File: src/rtl/mmio_io_unit.sv
// Memory-mapped board I/O: HEX/LEDR/LEDG output registers, SW/KEY synchronisers, KEY press capture.
// Build option: define MMIO_IO_DEBOUNCE_EN to add per-key debounce counters.
module mmio_io_unit #(
  parameter int                DBITS       = 32,
  parameter logic [DBITS-1:0]  ADDR_HEX    = 32'hF0000000,
  parameter logic [DBITS-1:0]  ADDR_LEDR   = 32'hF0000004,
  parameter logic [DBITS-1:0]  ADDR_LEDG   = 32'hF0000008,
  parameter logic [DBITS-1:0]  ADDR_KEY    = 32'hF0000010,
  parameter logic [DBITS-1:0]  ADDR_SW     = 32'hF0000014,
  parameter logic [DBITS-1:0]  ADDR_KEYCAP = 32'hF0000018,
  parameter int                DB_CYCLES   = 50000,
  parameter int                DB_BITS     = 16
) (
  input  logic             clk,
  input  logic             reset,
  input  logic [DBITS-1:0] addr,
  input  logic [DBITS-1:0] dIn,
  input  logic             wrtEn,
  input  logic [9:0]       sw,
  input  logic [3:0]       key,
  output logic [15:0]      hex,
  output logic [9:0]       ledr,
  output logic [7:0]       ledg,
  output logic [DBITS-1:0] dOut,
  output logic             ioHit
);

  logic [15:0]      hex_r;
  logic [9:0]       ledr_r;
  logic [7:0]       ledg_r;
  logic [9:0]       sw_meta_r;
  logic [9:0]       sw_sync_r;
  logic [3:0]       key_meta_r;
  logic [3:0]       key_sync_r;
  logic [3:0]       key_stable_s;
  logic [3:0]       key_prev_r;
  logic [3:0]       key_cap_r;
  logic [3:0]       key_rise_s;
  logic [3:0]       cap_clr_s;
  logic             wr_hex_s;
  logic             wr_ledr_s;
  logic             wr_ledg_s;
  logic             wr_keycap_s;
  logic [DBITS-1:0] dout_s;
  logic             hit_s;
  logic             unused_din_s;

  assign wr_hex_s    = wrtEn && (addr == ADDR_HEX);
  assign wr_ledr_s   = wrtEn && (addr == ADDR_LEDR);
  assign wr_ledg_s   = wrtEn && (addr == ADDR_LEDG);
  assign wr_keycap_s = wrtEn && (addr == ADDR_KEYCAP);
  assign unused_din_s = ^dIn[DBITS-1:16];

  // Board output registers, loaded by stores to their addresses
  always_ff @(posedge clk or negedge reset) begin
    if (!reset) begin
      hex_r  <= 16'h0000;
      ledr_r <= 10'h000;
      ledg_r <= 8'h00;
    end else begin
      if (wr_hex_s)  hex_r  <= dIn[15:0];
      if (wr_ledr_s) ledr_r <= dIn[9:0];
      if (wr_ledg_s) ledg_r <= dIn[7:0];
    end
  end

  // Two-flop synchronisers; keys are inverted so pressed reads as 1
  always_ff @(posedge clk or negedge reset) begin
    if (!reset) begin
      sw_meta_r  <= 10'h000;
      sw_sync_r  <= 10'h000;
      key_meta_r <= 4'h0;
      key_sync_r <= 4'h0;
    end else begin
      sw_meta_r  <= sw;
      sw_sync_r  <= sw_meta_r;
      key_meta_r <= ~key;
      key_sync_r <= key_meta_r;
    end
  end

`ifdef MMIO_IO_DEBOUNCE_EN
  localparam logic [DB_BITS-1:0] DB_LAST = DB_BITS'(DB_CYCLES - 1);

  logic [DB_BITS-1:0] db_cnt_r [4];
  logic [3:0]         key_stable_r;

  // Per-key stability counter: only a full run of differing samples flips the stable value
  always_ff @(posedge clk or negedge reset) begin
    if (!reset) begin
      key_stable_r <= 4'h0;
      for (int i = 0; i < 4; i++) db_cnt_r[i] <= '0;
    end else begin
      for (int i = 0; i < 4; i++) begin
        if (key_sync_r[i] == key_stable_r[i]) begin
          db_cnt_r[i] <= '0;
        end else if (db_cnt_r[i] == DB_LAST) begin
          key_stable_r[i] <= key_sync_r[i];
          db_cnt_r[i]     <= '0;
        end else begin
          db_cnt_r[i] <= db_cnt_r[i] + {{(DB_BITS-1){1'b0}}, 1'b1};
        end
      end
    end
  end

  assign key_stable_s = key_stable_r;
`else
  assign key_stable_s = key_sync_r;
`endif

  // A debounce window wider than the counter elaborates this empty marker scope
  if (((DB_CYCLES - 1) >> DB_BITS) != 0) begin : g_db_cycles_out_of_range
  end

  assign key_rise_s = key_stable_s & ~key_prev_r;
  assign cap_clr_s  = wr_keycap_s ? dIn[3:0] : 4'h0;

  // Sticky press capture; a new press on the clearing edge keeps its bit set
  always_ff @(posedge clk or negedge reset) begin
    if (!reset) begin
      key_prev_r <= 4'h0;
      key_cap_r  <= 4'h0;
    end else begin
      key_prev_r <= key_stable_s;
      key_cap_r  <= (key_cap_r & ~cap_clr_s) | key_rise_s;
    end
  end

  // Read mux; exact address compare, anything else reads 0 without a hit
  always_comb begin
    dout_s = '0;
    hit_s  = 1'b0;
    case (addr)
      ADDR_HEX:    begin dout_s = {{(DBITS-16){1'b0}}, hex_r};      hit_s = 1'b1; end
      ADDR_LEDR:   begin dout_s = {{(DBITS-10){1'b0}}, ledr_r};     hit_s = 1'b1; end
      ADDR_LEDG:   begin dout_s = {{(DBITS-8){1'b0}},  ledg_r};     hit_s = 1'b1; end
      ADDR_KEY:    begin dout_s = {{(DBITS-4){1'b0}},  key_stable_s}; hit_s = 1'b1; end
      ADDR_SW:     begin dout_s = {{(DBITS-10){1'b0}}, sw_sync_r};  hit_s = 1'b1; end
      ADDR_KEYCAP: begin dout_s = {{(DBITS-4){1'b0}},  key_cap_r};  hit_s = 1'b1; end
      default:     begin dout_s = '0;                               hit_s = 1'b0; end
    endcase
  end

  assign hex   = hex_r;
  assign ledr  = ledr_r;
  assign ledg  = ledg_r;
  assign dOut  = dout_s;
  assign ioHit = hit_s;

endmodule
File: config.mk
export PLATFORM = asap7
export DESIGN_NAME = mmio_io_unit
export DESIGN_NICKNAME = d
export VERILOG_FILES = /design/src/rtl/mmio_io_unit.sv
export SDC_FILE = /design/constraint.sdc
export NUM_CORES = 1
export LEC_CHECK = 0
export BUFFER_PORTS_ARGS = -buffer_cell BUFx2_ASAP7_75t_R
export CORE_MARGIN = 1.2
export CORE_UTILIZATION = 45
export CORNER = TC
export DETAILED_ROUTE_END_ITERATION = 7
export HOLD_SLACK_MARGIN = 5.0
export PLACE_DENSITY = 0.88
export SYNTH_ARGS = -nofsm -noshare
export SYNTH_HDL_FRONTEND = slang
export SYNTH_SLANG_ARGS = --single-unit
File: constraint.sdc
# times in ps, capacitances in fF
create_clock -name clk -period 249 [get_ports clk]
set_input_delay 24.9 -clock clk [delete_from_list [all_inputs] [get_ports clk]]
set_output_delay 24.9 -clock clk [all_outputs]
set_load 10 [all_outputs]
==> results by group <==
Layout
  • Share of cells above drive strength 1: 0.484
  • Post-route cell area: 72.8 um^2
  • Antenna cells: 0
  • Fill cell total of the finished layout: 482
  • NumNets Final: 682
  • Non-filler cells in the finished layout: 679
  • Area delta synth->final: 50.6%

Logic synthesis
  • Avg Cell Area, Syn: 0.151 um^2
  • Largest area contributor in the netlist: DFFASRHQNx1
  • Synth area leaders: DFFASRHQNx1 (55%), OR4x1 (8.4%), OA21x2 (7.4%)
  • Post-synth top area share: 0.549
  • Synth unique cells: 24
  • YS warnings: 1
  • Ys flop type: DFFASRHQNx1
  • Mapped Cells: 320
  • Post-synthesis sequential area ratio: 0.549
  • Post-Syn Area: 48.3 um^2
  • Post-synth top cells: INVx1 (73), DFFASRHQNx1 (70), OR4x1 (40)
  • Post-synth ARST share: 1.00
  • Count leader, synth: INVx1
  • Yosys reg bits: 70

Min path
  • Hold Path Depth: 5
  • Hold Crit Class: input port to flip-flop

CTS
  • Htree depth: 3
  • Clock buffer depth: 2
  • Worst skew pair latency: 63 ps
  • Clock sink count: 70
  • Root buffer cell: BUFx2
  • Worst-path clk slew: 33 ps
  • TritonCTS Buffers: 9
  • TritonCTS clock tree: done

Global routing
  • Gr usage total: 0.0935
  • Vias in the first global route: 4085
  • M4 Track Usage GR: 0.0256
  • M2 usage: 0.171
  • First-pass GRT wire length: 1960 um
  • Gr busiest metal: M3
  • Total grt overflow: 0
  • Pin count of the biggest net entering global routing: 52
  • M3 GRT Util: 0.209

Route
  • Drt initial violations: 85
  • Drt pass-1 iters: 4
  • DR WL/cell: 1.92 um
  • Post-DRT Antenna Nets: 0
  • Residual DRC: 0
  • Via count: 4325
  • Routed vias/inst: 6.37
  • DRT Wirelength: 1300 um

Timing
  • Period utilization: 1.22
  • Worst-margin pin slew: 89.1 ps
  • Min Hold Slack: 8.46 ps
  • Skew final: 5.63 ps
  • Setup WS post-layout: -55.7 ps
  • Unrepaired setup endpoints after global routing: yes
  • Rel. slew slack: 0.722
  • Final Hold Vio Count: 0
  • Final setup viols: 17
  • Period minus WS final: 305 ps
  • Final slew viol count: 0
  • Top achievable clock speed: 3280 MHz

Place
  • Area after DPL: 63.7 um^2
  • Final GP Congestion: 0.610
  • Inst Count DP: 588
  • Port bufs: 115
  • Post-DP HPWL: 954 um

Worst setup path
  • Arr. time, crit path: 280 ps
  • WP data required: 224 ps
  • Crit Path Class: input port to output pin
  • Worst-case reg-to-reg path depth: 2
  • Kind of end point of the critical path: output pin
  • Startpoint types: input port
  • Crit Path Max Fanout: 6

Flow run
  • # Max-Cap Violations: 0

Run status
  • Status: complete, but fails checks
  • Failing checks: negative setup slack

Floorplan
  • Row cnt: 37
  • Die Ht: 12.8 um
  • I/O pin count: 148
  • Die ar.: 163 um^2
  • Core area: 103 um^2
  • Initial Util: 0.469
  • Die width: 12.8 um

Pwr
  • LEAKAGE: 0.0633 uW
  • Power, Total: 502 uW
  • Pwr Density: 6900 mW/mm^2
  • Sequential Power Share: 0.459
  • Switching Share: 0.350
  • Clock Power Share: 0.363
  • P_int: 326 uW
  • Max VDD drop: 3.38 mV
  • Logic gate share of total power: 0.177
  • Psw: 176 uW
power by group through the flow:
stage	combinational [uW]	sequential, uW	clock, uW
finish	89.1	230	182
global route	93.0	231	193
CTS	84.3	230	183
detailed placement	67.5	238	0
global placement	66.7	238	0
floorplan	39.1	238	0
worst paths after layout:
path,from,end,slack [ps]
setup / recovery,addr[14],dOut[9],-56
hold reg to reg,sw_meta_r[8],sw_sync_r[8],41
min in group asynchronous,reset,ledg[0],12
hold / removal,key[1],key_meta_r[1],8
max in group asynchronous,reset,hex[13],200
setup reg to reg,ledg[0],ledg[0],121
sequential cells by signal, summed over array words and instances, names as in the netlist:
name	cells
ledg	8
key_stable_s	4
key_meta_r	4
ledr	10
sw_sync_r	10
key_cap_r	4
key_prev_r	4
sw_meta_r	10
hex	16
critical path, cell delays in order:
cell and delay, ps:
BUFx6f 13, OR4x1 36, OR5x1 47, OR3x1 42, OR4x1 44, BUFx6f 24, OAI22x1 18, BUFx6f 28
layer usage:
layer / wire [um] / up-vias / part of all wire
M3: 675 / 390 / 0.52
M5: 107 / 0 / 0.082
M7: 0 / - / 0
M4: 133 / 105 / 0.10
M1: - / 1582 / -
M6: 0 / 0 / 0
M2: 387 / 2248 / 0.30
cells by family (layout without fill, tap and decap cells):
family | after synthesis | in the layout | synth area share
AO/OA/AOI/OAI | 67 | 67 | 0.170
other | 2 | 86 | 0.00181
AND/OR/NAND/NOR | 78 | 79 | 0.162
buffers and inverters | 103 | 303 | 0.116
flip-flops | 70 | 70 | 0.549
layout make-up:
type	count	area (um^2)	share of cell area
Sequential cell	70	26.5	0.365
Timing Repair Buffer	215	18.6	0.255
Multi-Input combinational cell	146	17.3	0.237
Tie cell	86	3.76	0.0517
Inverter	73	3.19	0.0439
Tap cell	74	2.16	0.0297
Clock buffer	10	0.860	0.0118
Clock inverter	5	0.408	0.00561
layout by cell type, fill, tap and decap left out, types with 2 or more instances in the layout:
| cell | count |
|---|---|
| BUFx2 | 177 |
| INVx1 | 73 |
| DFFASRHQNx1 | 70 |
| TIEHIx1 | 70 |
| OR4x1 | 40 |
| OA21x2 | 35 |
| BUFx3 | 21 |
| BUFx6f | 20 |
| TIELOx1 | 16 |
| OAI22x1 | 10 |
| AND3x4 | 9 |
| OA222x2 | 8 |
| OR3x1 | 6 |
| BUFx12f | 6 |
| NAND2x1 | 5 |
| OR5x1 | 5 |
| AND4x1 | 4 |
| AO32x1 | 4 |
| AO32x2 | 4 |
| AO22x2 | 4 |
| AND3x1 | 3 |
| INVx3 | 3 |
| NOR3x1 | 2 |
| AND2x2 | 2 |
| AOI22x1 | 2 |
through the flow:
step / setup slack [ps] / TNS (ps) / utilization
finish: -55.7 / -694 / 0.706
global route: -60.6 / -762 / 0.706
CTS: -52.5 / -487 / 0.697
detailed placement: -67.8 / -2448 / 0.618
global placement: -64.3 / -2323 / 0.618
floorplan: -50.3 / -390 / -
timing repair:
item	in CTS	in global routing
hold endpoints to repair	44	15
gates cloned	1	0
pin swaps	20	4
hold buffers	61	12
setup buffers	1	1
setup endpoints to repair	17	17
gates resized for setup	66	0
No activity file was read; power rests on OpenSTA's default activity.
